[config.mk]
export PLATFORM = asap7
export DESIGN_NAME = insn_prefetch
export DESIGN_NICKNAME = d
export VERILOG_FILES = /design/src/rtl/insn_prefetch_pkg.sv /design/src/rtl/insn_fifo.sv /design/src/rtl/insn_prefetch.sv
export SDC_FILE = /design/constraint.sdc
export NUM_CORES = 1
export LEC_CHECK = 0
export CAP_MARGIN = 20
export CORE_MARGIN = 2.5
export CORE_UTILIZATION = 35
export CORNER = BC
export DETAILED_ROUTE_END_ITERATION = 8
export DONT_BUFFER_PORTS = 1
export GPL_TIMING_DRIVEN = 1
export PLACE_DENSITY_LB_ADDON = 0.15
export REMOVE_ABC_BUFFERS = 1
export SLEW_MARGIN = 15
export SYNTH_ARGS = -nofsm -noshare
export SYNTH_HDL_FRONTEND = slang
export SYNTH_SLANG_ARGS = --single-unit
[constraint.sdc]
# times in ps, capacitances in fF
create_clock -name clk -period 380 [get_ports clk]
set_clock_uncertainty 15 [all_clocks]
set_input_delay 38 -clock clk [delete_from_list [all_inputs] [get_ports clk]]
set_output_delay 38 -clock clk [all_outputs]
set_load 2 [all_outputs]
[src/rtl/insn_prefetch_pkg.sv]
// -----------------------------------------------------------------------------
// insn_prefetch_pkg
//
// Shared constants for the instruction prefetch unit:
//   - fetch state machine encodings (PF_IDLE / PF_REQ / PF_DROP)
//   - instruction word width
// Imported by insn_prefetch and insn_fifo.
// -----------------------------------------------------------------------------
package insn_prefetch_pkg;

    // Width of one instruction word returned by memory.
    localparam int INSN_W = 32;

    // Fetch state machine encodings.
    //   PF_IDLE : no request outstanding (mem_req=0)
    //   PF_REQ  : request outstanding, returned word will be queued
    //   PF_DROP : request outstanding, returned word will be discarded
    //             because a redirect arrived after the request was issued
    localparam int          PF_STATE_W = 2;
    localparam logic [1:0]  PF_IDLE    = 2'b00;
    localparam logic [1:0]  PF_REQ     = 2'b01;
    localparam logic [1:0]  PF_DROP    = 2'b10;

endpackage : insn_prefetch_pkg

[src/rtl/insn_fifo.sv]
// -----------------------------------------------------------------------------
// insn_fifo
//
// Synchronous FIFO holding {fetch address, instruction word} entries.
// Read data is taken combinationally from storage at the read pointer, so a
// word written at edge N is visible at the head right after edge N.
//
// Ports:
//   clk, rst_n     clock, asynchronous active-low reset
//   flush_i        empty the FIFO at the next edge; wins over push and pop
//   push_i         write wdata_i (ignored when full unless a pop frees a slot)
//   wdata_i        entry to write
//   pop_i          remove the head entry (ignored when empty)
//   valid_o        FIFO non-empty
//   rdata_o        head entry, zero when empty
//   count_next_o   occupancy after this cycle's flush/push/pop
//
// DEPTH must be a power of two and at least 2 so the pointers wrap naturally.
// -----------------------------------------------------------------------------
module insn_fifo
    import insn_prefetch_pkg::*;
#(
    parameter int DEPTH = 4,
    parameter int WIDTH = INSN_W + 8
) (
    input  logic                     clk,
    input  logic                     rst_n,
    input  logic                     flush_i,
    input  logic                     push_i,
    input  logic [WIDTH-1:0]         wdata_i,
    input  logic                     pop_i,
    output logic                     valid_o,
    output logic [WIDTH-1:0]         rdata_o,
    output logic [$clog2(DEPTH):0]   count_next_o
);

    localparam int PW = $clog2(DEPTH);
    localparam int CW = PW + 1;

    logic [WIDTH-1:0] mem_q [DEPTH];

    logic [PW-1:0] wr_ptr_q, wr_ptr_d;
    logic [PW-1:0] rd_ptr_q, rd_ptr_d;
    logic [CW-1:0] count_q,  count_d;

    logic empty;
    logic full;
    logic push_ok;
    logic pop_ok;

    assign empty = (count_q == '0);
    assign full  = (count_q == CW'(DEPTH));

    // A push into a full FIFO is accepted when the head leaves in the same
    // cycle: the freed slot is the one being written.
    assign pop_ok  = pop_i && !empty;
    assign push_ok = push_i && (!full || pop_ok);

    always_comb begin
        wr_ptr_d = wr_ptr_q;
        rd_ptr_d = rd_ptr_q;
        count_d  = count_q;
        if (flush_i) begin
            wr_ptr_d = '0;
            rd_ptr_d = '0;
            count_d  = '0;
        end else begin
            if (push_ok) begin
                wr_ptr_d = wr_ptr_q + PW'(1);
            end
            if (pop_ok) begin
                rd_ptr_d = rd_ptr_q + PW'(1);
            end
            count_d = count_q + CW'(push_ok) - CW'(pop_ok);
        end
    end

    always_ff @(posedge clk or negedge rst_n) begin
        if (!rst_n) begin
            wr_ptr_q <= '0;
            rd_ptr_q <= '0;
            count_q  <= '0;
        end else begin
            wr_ptr_q <= wr_ptr_d;
            rd_ptr_q <= rd_ptr_d;
            count_q  <= count_d;
        end
    end

    // Storage needs no reset: an entry is only read after it was written.
    always_ff @(posedge clk) begin
        if (push_ok && !flush_i) begin
            mem_q[wr_ptr_q] <= wdata_i;
        end
    end

    assign valid_o      = !empty;
    assign rdata_o      = empty ? '0 : mem_q[rd_ptr_q];
    assign count_next_o = count_d;

endmodule : insn_fifo

[src/rtl/insn_prefetch.sv]
// -----------------------------------------------------------------------------
// insn_prefetch
//
// Instruction prefetch unit. Fetches 32-bit words from a variable-latency
// instruction memory (one request outstanding at most), queues them with their
// fetch address and hands them to the core. A redirect flushes the queue and
// restarts fetch at redirect_pc.
//
// Ports:
//   clk, rst_n     clock, asynchronous active-low reset
//   mem_req        request to instruction memory (registered)
//   mem_addr       word address of the request (registered, held until ack)
//   mem_ack        memory returns mem_rdata this cycle (only while mem_req=1)
//   mem_rdata      returned instruction word
//   insn_valid     head entry present
//   insn, insn_pc  head instruction word and its fetch address
//   insn_ready     core accepts the head
//   redirect       flush and restart fetch at redirect_pc
//   redirect_pc    new fetch address
//   dbg_state      current fetch state (PF_IDLE / PF_REQ / PF_DROP)
//
// Handshakes: the core side transfers the head on a rising edge where
// insn_valid && insn_ready; insn_valid never depends on insn_ready. The memory
// side completes a request on a rising edge where mem_req && mem_ack; mem_addr
// is stable from the edge that raises mem_req until that completing edge.
// -----------------------------------------------------------------------------
module insn_prefetch
    import insn_prefetch_pkg::*;
#(
    parameter int                DEPTH    = 4,
    parameter int                ADDR_W   = 8,
    parameter logic [ADDR_W-1:0] RESET_PC = '0
) (
    input  logic                  clk,
    input  logic                  rst_n,
    output logic                  mem_req,
    output logic [ADDR_W-1:0]     mem_addr,
    input  logic                  mem_ack,
    input  logic [INSN_W-1:0]     mem_rdata,
    output logic                  insn_valid,
    output logic [INSN_W-1:0]     insn,
    output logic [ADDR_W-1:0]     insn_pc,
    input  logic                  insn_ready,
    input  logic                  redirect,
    input  logic [ADDR_W-1:0]     redirect_pc,
    output logic [PF_STATE_W-1:0] dbg_state
);

    localparam int FW = ADDR_W + INSN_W;
    localparam int CW = $clog2(DEPTH) + 1;

    // fetch_pc_q is the address of the next request not yet issued.
    logic [PF_STATE_W-1:0] state_q,    state_d;
    logic [ADDR_W-1:0]     fetch_pc_q, fetch_pc_d;
    logic [ADDR_W-1:0]     mem_addr_q, mem_addr_d;
    logic                  mem_req_q,  mem_req_d;

    logic          push;
    logic          pop;
    logic          space;
    logic [FW-1:0] fifo_rdata;
    logic [CW-1:0] fifo_count_next;

    // A word is kept only when it returns in PF_REQ with no redirect in the
    // same cycle; a redirect discards it and flushes the queue instead.
    assign push = (state_q == PF_REQ) && mem_ack && !redirect;
    assign pop  = insn_valid && insn_ready;

    // Room for one more word once this cycle's flush/push/pop has settled.
    // Issuing only under this condition keeps an outstanding request's word
    // guaranteed a slot when it returns.
    assign space = (fifo_count_next < CW'(DEPTH));

    insn_fifo #(
        .DEPTH (DEPTH),
        .WIDTH (FW)
    ) u_fifo (
        .clk          (clk),
        .rst_n        (rst_n),
        .flush_i      (redirect),
        .push_i       (push),
        .wdata_i      ({mem_addr_q, mem_rdata}),
        .pop_i        (pop),
        .valid_o      (insn_valid),
        .rdata_o      (fifo_rdata),
        .count_next_o (fifo_count_next)
    );

    always_comb begin
        state_d    = state_q;
        fetch_pc_d = fetch_pc_q;
        mem_addr_d = mem_addr_q;
        case (state_q)
            PF_IDLE: begin
                // A redirect flushes the queue, so space is always available.
                if (redirect) begin
                    state_d    = PF_REQ;
                    mem_addr_d = redirect_pc;
                    fetch_pc_d = redirect_pc + ADDR_W'(1);
                end else if (space) begin
                    state_d    = PF_REQ;
                    mem_addr_d = fetch_pc_q;
                    fetch_pc_d = fetch_pc_q + ADDR_W'(1);
                end
            end
            PF_REQ: begin
                if (mem_ack) begin
                    if (redirect) begin
                        mem_addr_d = redirect_pc;
                        fetch_pc_d = redirect_pc + ADDR_W'(1);
                    end else if (space) begin
                        mem_addr_d = fetch_pc_q;
                        fetch_pc_d = fetch_pc_q + ADDR_W'(1);
                    end else begin
                        state_d = PF_IDLE;
                    end
                end else if (redirect) begin
                    // The in-flight request cannot be recalled; its word is
                    // thrown away and fetch resumes at redirect_pc afterwards.
                    state_d    = PF_DROP;
                    fetch_pc_d = redirect_pc;
                end
            end
            PF_DROP: begin
                if (mem_ack) begin
                    state_d = PF_REQ;
                    if (redirect) begin
                        mem_addr_d = redirect_pc;
                        fetch_pc_d = redirect_pc + ADDR_W'(1);
                    end else begin
                        mem_addr_d = fetch_pc_q;
                        fetch_pc_d = fetch_pc_q + ADDR_W'(1);
                    end
                end else if (redirect) begin
                    fetch_pc_d = redirect_pc;
                end
            end
            default: begin
                state_d = PF_IDLE;
            end
        endcase
    end

    assign mem_req_d = (state_d != PF_IDLE);

    always_ff @(posedge clk or negedge rst_n) begin
        if (!rst_n) begin
            state_q    <= PF_IDLE;
            fetch_pc_q <= RESET_PC;
            mem_addr_q <= '0;
            mem_req_q  <= 1'b0;
        end else begin
            state_q    <= state_d;
            fetch_pc_q <= fetch_pc_d;
            mem_addr_q <= mem_addr_d;
            mem_req_q  <= mem_req_d;
        end
    end

    assign mem_req   = mem_req_q;
    assign mem_addr  = mem_addr_q;
    assign insn      = fifo_rdata[INSN_W-1:0];
    assign insn_pc   = fifo_rdata[FW-1:INSN_W];
    assign dbg_state = state_q;

endmodule : insn_prefetch

-- Yosys cells after proc, flatten, opt, wreduce, memory -nomap -nowiden
Memory sizes are Yosys's and may differ from the RTL's.
Cells that the tools add are included.
- bits of input ports: 45
- output and inout port bits: 52
- memories kept: 1
- logic and storage cells: 65
- register bits after elaboration: 26
- memory bits (writable): 160
- reduce and logical (&&, ||, !) cells: 17
- add/sub/neg operators: 6
- magnitude comparators: 1
- eq/ne operators: 5
- multiplexer cells: 28
- memories (name ; depth ; bits a word ; rd ports ; clocked after Yosys merged registers in ; wr ports ; line ; RTL):
    u_fifo.mem_q ; 4 ; 40 ; 1 ; 0 ; 1 ; insn_fifo.sv:40 ; logic [WIDTH-1:0] mem_q [DEPTH];
- operator list (kind ; number):
    8-bit two-way mux ; 10
    8-bit one-hot mux with 3 select lines ; 2
    40-bit two-way mux ; 1
    2-bit two-way mux ; 11
    8-bit by 1-bit adder with 8-bit output (second input constant) ; 2
    1-bit logical AND ; 6
    2-bit one-hot mux with 3 select lines ; 1
    2-bit nonzero test ; 3
    2-bit by 1-bit adder with 2-bit output (second input constant) ; 2
    2-bit inequality test (second input constant) ; 2
    3-bit by 1-bit adder with 3-bit output ; 1
    3-bit equality test (second input constant) ; 1
    1-bit zero test ; 3
    3-bit zero test ; 1
    3-bit less-than comparator (second input constant) ; 1
    3-bit two-way mux ; 1
    3-bit AND reduction ; 1
    3-bit nonzero test ; 1
    3-bit by 1-bit subtractor with 3-bit output ; 1
    2-bit by 1-bit equality test with 1-bit output (second input constant) ; 1
    2-bit equality test (second input constant) ; 1
    2-bit zero test ; 1
    1-bit two-way mux ; 2
    1-bit logical OR ; 1

-- Longest topological paths before layout
Gate-level depths: netlist of run 1.
- depth in word-level cells: 15
- mapped depth: 12
- depth with buffers taken out: 10

-- Modules after synthesis
Synthesis of run 1 repeated with hierarchy kept, for this count alone.
- cells, all modules: 1142
- area, all modules: 143.905 um^2
- modules (own cells, without submodules) (module ; instances ; cells each ; area each (um^2) ; sequential area each (um^2)):
    insn_fifo ; 1 ; 947 ; 119.162 ; 49.310
    insn_prefetch ; 1 ; 195 ; 24.742 ; 7.203

-- Least setup slack after synthesis of run 1
OpenSTA, ideal clock, no wires.
- kind: register -> register
- start: reg u_fifo.count_q[1]
- end: reg mem_addr_q[3] (netlist: mem_addr[3])
- clock period less this slack: 347.4 ps
- cell stages (with the launch flop): 12
- arrival: 317.7 ps
- setup time: 14.7 ps
- data required time: 350.3 ps
- slack: 32.6 ps
- buffers on the path: 1
- cell sequence: DFFASRHQNx1 > NAND3x1 > AND3x1 > AOI21x1 > OR3x1 > FAx1 > XNOR2x2 > XNOR2x2 > OA21x2 > BUFx3 > NOR2x1 > OA21x2
- cells in the longest elaborated chain, start to end: 14
- elaborated cells on any way between the ends: 16
- classes of those cells: add/sub: 2; order compare: 1; eq/ne: 1; mux: 5; reduce/logical: 7
- RTL lines (element ; line ; RTL):
    from (decl) ; insn_fifo.sv:44 ; logic [CW-1:0] count_q, count_d;
    from (signal assigned) ; insn_fifo.sv:86 ; count_q <= count_d;
    3-bit zero test ; insn_fifo.sv:51 ; assign empty = (count_q == '0);
    1-bit zero test ; insn_fifo.sv:56, insn_fifo.sv:97 ;
    1-bit logical AND ; insn_prefetch.sv:67 ; assign pop = insn_valid && insn_ready;
    1-bit logical AND ; insn_fifo.sv:56 ; assign pop_ok = pop_i && !empty;
    1-bit logical OR ; insn_fifo.sv:57 ; assign push_ok = push_i && (!full || pop_ok);
    1-bit logical AND ; insn_fifo.sv:57 ;
    3-bit by 1-bit adder with 3-bit output ; insn_fifo.sv:74 ; count_d = count_q + CW'(push_ok) - CW'(pop_ok);
    3-bit by 1-bit subtractor with 3-bit output * ; insn_fifo.sv:74 ;
    3-bit two-way mux * ; insn_fifo.sv:63 ; if (flush_i) begin
    3-bit less-than comparator * ; insn_prefetch.sv:72 ; assign space = (fifo_count_next < CW'(DEPTH));
    8-bit two-way mux * (2 in series) ; n/a ;
    8-bit two-way mux ; n/a ;
    8-bit one-hot mux with 3 select lines * ; n/a ;
    to (signal assigned) ; insn_prefetch.sv:155 ; mem_addr_q <= mem_addr_d;
    to (decl) ; insn_prefetch.sv:55 ; logic [ADDR_W-1:0] mem_addr_q, mem_addr_d;
Mark *: on every way between the ends. The rest lies on a longest branch, timed or not. The select of a mux whose other input is x is not followed.
A chain may end at the register's enable or synchronous reset.

-- Worst setup path in the final report of run 1
Same ends and word-level chain as after synthesis.

==> results of run 1 <==
-- repair_timing --
action                                  4_1_cts  5_1_grt
setup buffers                                 0        0
endpoints found under the setup margin        0        0
hold buffers                                200        1
endpoints found under the hold margin       179        1
-- stage by stage --
step | setup WS (ps) | instance area (um^2) | TNS, ps | total power, uW | hold slack (ps)
detailed placement | 36.9 | 136 | 0 | 3190 | 8.24
floorplan | -150 | 130 | -6487 | 3040 | 6.10
finish | 18.5 | 157 | 0 | 4030 | 2.29
global placement | 39.7 | 136 | 0 | 3190 | 8.26
CTS | 18.6 | 156 | 0 | 4060 | 0.736
global route | 8.57 | 157 | 0 | 4190 | 1.70
-- worst max path at each step --
stage | slack [ps] | cells after the start | from | to
2_1_floorplan | -150 | 2 | u_fifo.rd_ptr_q[1] | insn[0]
3_3_place_gp | 40 | 10 | u_fifo.count_q[1] | mem_addr[5]
6_report | 18 | 11 | u_fifo.count_q[1] | mem_addr[3]
5_1_grt | 9 | 11 | u_fifo.count_q[1] | mem_addr[3]
3_5_place_dp | 37 | 10 | u_fifo.count_q[1] | mem_addr[4]
4_1_cts | 19 | 11 | u_fifo.count_q[1] | mem_addr[3]
-- tightest hold or removal path: cells and delay by family --
kind,cells,cell delay [ps]
buffers and inverters,4,72
-- registers in the layout (all words and copies together) (netlist names) --
signal           flops
mem_addr             8
u_fifo.rd_ptr_q      2
u_fifo.count_q       3
u_fifo.mem_q       160
dbg_state            2
fetch_pc_q           8
mem_req              1
u_fifo.wr_ptr_q      2
-- metal layers --
metal / vias to the layer above / GRT usage, %
M1: 3889 / -
M2: 5185 / 14.1
M3: 324 / 12.2
M4: 68 / 2.17
M5: 0 / 1.56
M6: 0 / 0
M7: - / 0
-- synthesized netlist by cell type, types with 3 or more instances --
| master | instances | area share [%] |
|---|---|---|
| AND2x2 | 84 | 5.4 |
| AND3x1 | 9 | 0.58 |
| AND4x1 | 4 | 0.30 |
| AND5x1 | 4 | 0.34 |
| AO21x1 | 121 | 7.8 |
| AO21x2 | 20 | 1.5 |
| AO221x1 | 4 | 0.43 |
| AO32x1 | 5 | 0.43 |
| AOI21x1 | 16 | 1.4 |
| BUFx2 | 54 | 2.9 |
| BUFx3 | 19 | 1.2 |
| BUFx6f | 6 | 0.64 |
| DFFASRHQNx1 | 26 | 7.2 |
| DFFHQNx1 | 160 | 34 |
| INVx1 | 117 | 3.8 |
| NAND2x1 | 116 | 7.5 |
| NAND3x1 | 3 | 0.35 |
| NOR2x1 | 76 | 4.9 |
| OA211x2 | 86 | 7.4 |
| OA21x2 | 79 | 5.9 |
| OAI21x1 | 4 | 0.34 |
| OR3x1 | 19 | 1.2 |
| OR4x1 | 3 | 0.23 |
| OR4x2 | 3 | 0.26 |
| XNOR2x2 | 6 | 0.71 |
| XOR2x2 | 6 | 0.71 |
-- cells by family (layout without fill, tap and decap cells) --
kind of cell,Yosys count,count (layout)
other cells,1,26
fa+ha+maj,2,2
simple gates,328,328
compound gates,342,342
flops,186,186
xor+xnor,12,12
buf+inv,199,367
-- report_power, final --
| part | switching [uW] | internal (uW) |
|---|---|---|
| registers | 249 | 1320 |
| clock network | 275 | 379 |
| logic | 804 | 1000 |
| total | 1330 | 2700 |
-- area by class of cell --
class	count	area share [%]
Timing Repair Buffer	218	10.5
Multi-Input combinational cell	684	43.2
Tap cell	144	2.68
Clock inverter	5	0.214
Inverter	119	3.36
Tie cell	26	0.727
Sequential cell	186	36.1
Clock buffer	25	3.25
==> metrics, run 1 <==
htree depth 4; peak supply drop roughly 4800 uV; initial core utilization 35.6%; Filler Cell Count 2035; PD cells 25700 nW/um^2; M4 wire length 224 um; ys async rst share 14.0%; Total Wirelength 3110 um; Total Routing Usage GR 6.18%; grt total ovfl 0; Worst-path clk slew 14 ps; Core Box Area 382 um^2; Multi-input gate area 67.6 um^2; Critical Path Source Type flip-flop; Max Clk Rate between 2 and 3 GHz; Pre-antenna DRT Iters 4; Cell Count, Final, Fillers Out 1407; final period utilization ~95%; Least-Margin Pin Slew 215 ps; slew margin rel. ~33%; I/O Pins 97; Post-Syn Area ~140 um^2; crit path cell chain NAND3x1 > AND3x1 > AOI21x1 > OR3x1 > FAx1 > XNOR2x2 > XNOR2x2 > OA21x2 > NOR2x1 > OA21x2 > BUFx2; post-synthesis cell type count 42; Nets around 1300; die width 24.7 um; dpl hpwl 1910 um; Final Max Slew Viols 0; Synth Register Bits 186; number of CTS-inserted buffers 17; leakage 0.0982 uW; DR WL M3 1480 um; Crit path arrival time 396 ps; Tmin final 362 ps; num rows 72; max-cap viol count 0; status complete, no violations; Die Height 24.7 um; CTS resizes 0; RSZ-0062 raised after global routing false; final setup fails 0; worst hold path class in -> async; DRC Markers 0; slowest cell delay on critical path 62 ps; Syn Inst Count 1070; register area share after synthesis 41.6%; post-synthesis compound-gate area fraction 26.1%; vias post-DR ~9500; CP delay by family, top simple AND/OR/NAND/NOR gates; slowest stage cell on the critical path DFFASRHQNx1; die area 611 um^2; CTS tree done; Final ANT Viol Nets 0; flop-to-flop setup slack around 18 ps; vias in the first global route 8938; share of cells above drive strength 1 between 40% and 50%; cell count after placement 1176; Sink Count around 190; Final Hold Fails 0; required time worst endpoint 414 ps; GP Congestion 0.522; xor-xnor portion of the synthesized cell area ~1.4%; area share of and/or/nand/nor cells after synthesis 21.9%; largest net degree at the start of global routing 98; Warnings, synthesis 1; commonest non-fill, non-tap cells in the layout 203 x BUFx2, 160 x DFFHQNx1, 121 x AO21x1, 118 x INVx1, 116 x NAND2x1; clock buffer depth 2; clock insertion delay at the later pin of the skew report 65 ps; R2R Path Start u_fifo.count_q[1]; worst reg2reg path depth 11; worst setup path class reg -> reg; largest family of logic cells by synthesized area compound AO/OA/AOI/OAI gates; flip-flop and latch area 56.5 um^2; highest routed layer M5; drt wl/cell around 2.2 um; Port Buf Inserts 0; capture point of the worst reg-to-reg path mem_addr[3]; area grow syn2layout 15.1%; CTS root buf BUFx4; Crit. End Element flip-flop; via/cell ratio 6.73; diode count 0; CP Buf/Inv Count 1; worst-path fanout max 9; fin util approximately 40%; Main synth FF type DFFHQNx1; commonest non-fill, non-tap cell in the layout BUFx2; Initial DRC Count 182; adder-cell share of the synthesized area 0.247%; first-pass GRT wire length 4830 um; DRT M2 WL 1340 um; Mapped Avg Cell Area ~0.13 um^2
Note: power is estimated with default switching activity, not from simulation.
==> inputs of run 2 (changes only) <==
--- a/config.mk
+++ b/config.mk
@@ -6,6 +6,9 @@
 export NUM_CORES = 1
 export LEC_CHECK = 0
 export CAP_MARGIN = 20
+export CELL_PAD_IN_SITES_DETAIL_PLACEMENT = 0
+export CELL_PAD_IN_SITES_GLOBAL_PLACEMENT = 1
+export CORE_ASPECT_RATIO = 2
 export CORE_MARGIN = 2.5
 export CORE_UTILIZATION = 35
 export CORNER = BC
==> run 2 against run 1 <==
Routed wire length grew 7.5%; first-iteration DRC count shrank 14%; via count grew 0.20%; non-clock buffer count shrank 6; hold slack gained 0.13 ps; count of clock-buffer cells in the layout shrank 5; design area grew 2.9%; final cell count grew 4.0%; critical path depth shrank 1; worst setup slack lost 0.39 ps; die area grew 2.0%; total power grew 4.6%; highest routed layer unchanged.
==> metrics, run 2 (same netlist as run 1, synthesis figures left out) <==
capture point of the worst reg-to-reg path mem_addr[5]; slowest stage cell on the critical path DFFASRHQNx1; Final ANT Viol Nets 0; slew margin rel. between 60% and 70%; Port Buf Inserts 0; max-cap viol count 0; Core Box Area 382 um^2; final period utilization 95.2%; flop-to-flop setup slack 18 ps; CP startpoint u_fifo.count_q[1]; diode count 0; PD cells ~26000 nW/um^2; fin util 42.2%; area grow syn2layout 18.5%; Pre-antenna DRT Iters 4; max FFs per register 160; post-place instance area approximately 140 um^2; vias post-DR 9485; Critical Path Source Type flip-flop; vias in the first global route 9017; Filler Cell Count around 2000; Crit path arrival time 391 ps; Total Wirelength between 3000 and 4000 um; share of cells above drive strength 1 43.0%; number of CTS-inserted buffers 17; final setup fails 0; DRC Markers 0; first-pass GRT wire length 5040 um; required time worst endpoint 409 ps; commonest non-fill, non-tap cells in the layout 192 x BUFx2, 160 x DFFHQNx1, 121 x AO21x1, 117 x INVx1, 116 x NAND2x1; Worst Setup EP mem_addr[5]; GP Congestion 0.513; largest net degree at the start of global routing 57; die area 623 um^2; worst hold path class in -> reg; Total Routing Usage GR 6.47%; initial core utilization around 36%; worst-path fanout max 9; Nets 1292; slowest cell delay on critical path 61 ps; via/cell ratio 6.48; num rows 102; die width 18.9 um; R2R Path Start u_fifo.count_q[1]; commonest non-fill, non-tap cell in the layout BUFx2; htree depth 4; Initial DRC Count 157; Multi-input gate area 67.6 um^2; Worst-path clk slew 13 ps; Max Clk Rate around 2.8 GHz; status complete, no violations; Die Height about 33 um; Final Hold Fails 0; dpl hpwl 2130 um; drt wl/cell 2.29 um; Tmin final 362 ps; flip-flop and latch area 56.5 um^2; CTS tree done; crit path cell chain INVx3 > OR4x2 > NAND2x1 > OR3x1 > FAx1 > XNOR2x2 > XNOR2x2 > OA21x2 > NOR2x1 > OA21x2; largest register by flop count u_fifo.mem_q; I/O Pins 97; Least-Margin Pin Slew ~120 ps; worst setup path class reg -> reg; Hold Crit Start mem_rdata[11]; RSZ-0062 raised after global routing false; CTS root buf BUFx8; grt total ovfl 0; Sink Count ~190; leakage 0.101 uW; Crit. End Element flip-flop; clock insertion delay at the later pin of the skew report around 63 ps; final instance area 161 um^2; worst reg2reg path depth 10; clock buffer depth 2; peak supply drop 5960 uV; Final Max Slew Viols 0
## run 2: cell types whose count changed in the layout (fill, tap and decap cells not counted), moves of 2 or more
cell	before	now
BUFx6f	5	7
INVx6	0	4
BUFx16f	0	16
BUFx10	16	0
BUFx12	2	0
INVx3	6	4
BUFx2	203	192
CKINVDCx6p67	0	3
## run 2: cell type report
type | instances | area share, %
flip-flops and latches | 186 | 35.1
clock buffers | 20 | 3.91
repair buffers | 212 | 10.0
multi-input cells | 684 | 41.9
inverters | 119 | 3.27
well taps | 204 | 3.69
clock inverters | 12 | 1.38
tie cells | 26 | 0.706
## run 2: timing repair
| action | 4_1_cts | 5_1_grt |
|---|---|---|
| resized for setup | 0 | 0 |
| endpoints found under the hold margin | 176 | 13 |
| hold buffers | 186 | 6 |
| setup buffers | 0 | 0 |
## run 2: worst min path at each step
stage	endpoint	slack, ps	cells past startpoint
after detailed placement	u_fifo.count_q[0]	7	0
after floorplan	dbg_state[0]	6	0
after global placement	u_fifo.count_q[0]	7	0
after CTS	u_fifo.mem_q[1][29]	0.1	4
final	u_fifo.mem_q[2][11]	2	4
after global routing	u_fifo.mem_q[2][11]	0.3	4
## run 2: routing by layer
metal  part of all wire, %  GRT usage [%]  wire, um  vias up
M1                       -              -         -     3879
M2                      38           12.6      1260     5237
M3                      53           14.7      1790      306
M4                     6.2           2.04       207       63
M5                     2.5           1.72        85        0
M6                       0              0         0        0
M7                       0              0         0        -
## run 2: critical path, delay by kind of cell, from the launching register on
kind	cells	cell delay, ps
AND/OR/NAND/NOR	4	120
flip-flops	1	61
XOR/XNOR	2	60
AO/OA/AOI/OAI	2	53
adder cells (fa/ha/maj)	1	15
buffers and inverters	1	13
## run 2: per-stage QoR
stage	TNS (ps)	hold WS, ps	std cells	total power, uW	setup slack (ps)
global placement	0	7.28	1239	3220	31.2
CTS	0	0.115	1457	4250	22.8
floorplan	-6487	6.10	1015	3040	-150
global route	0	0.285	1463	4380	10.8
detailed placement	0	7.30	1239	3220	29.2
finish	0	2.41	1463	4210	18.1
## run 2: report_power, final
group          switching, uW  internal, uW  total, uW  leakage (uW)
Combinational            803           964       1770        0.0655
Sequential               255          1320       1580        0.0281
Clock                    361           509        870       0.00756
Total                   1420          2790       4210         0.101
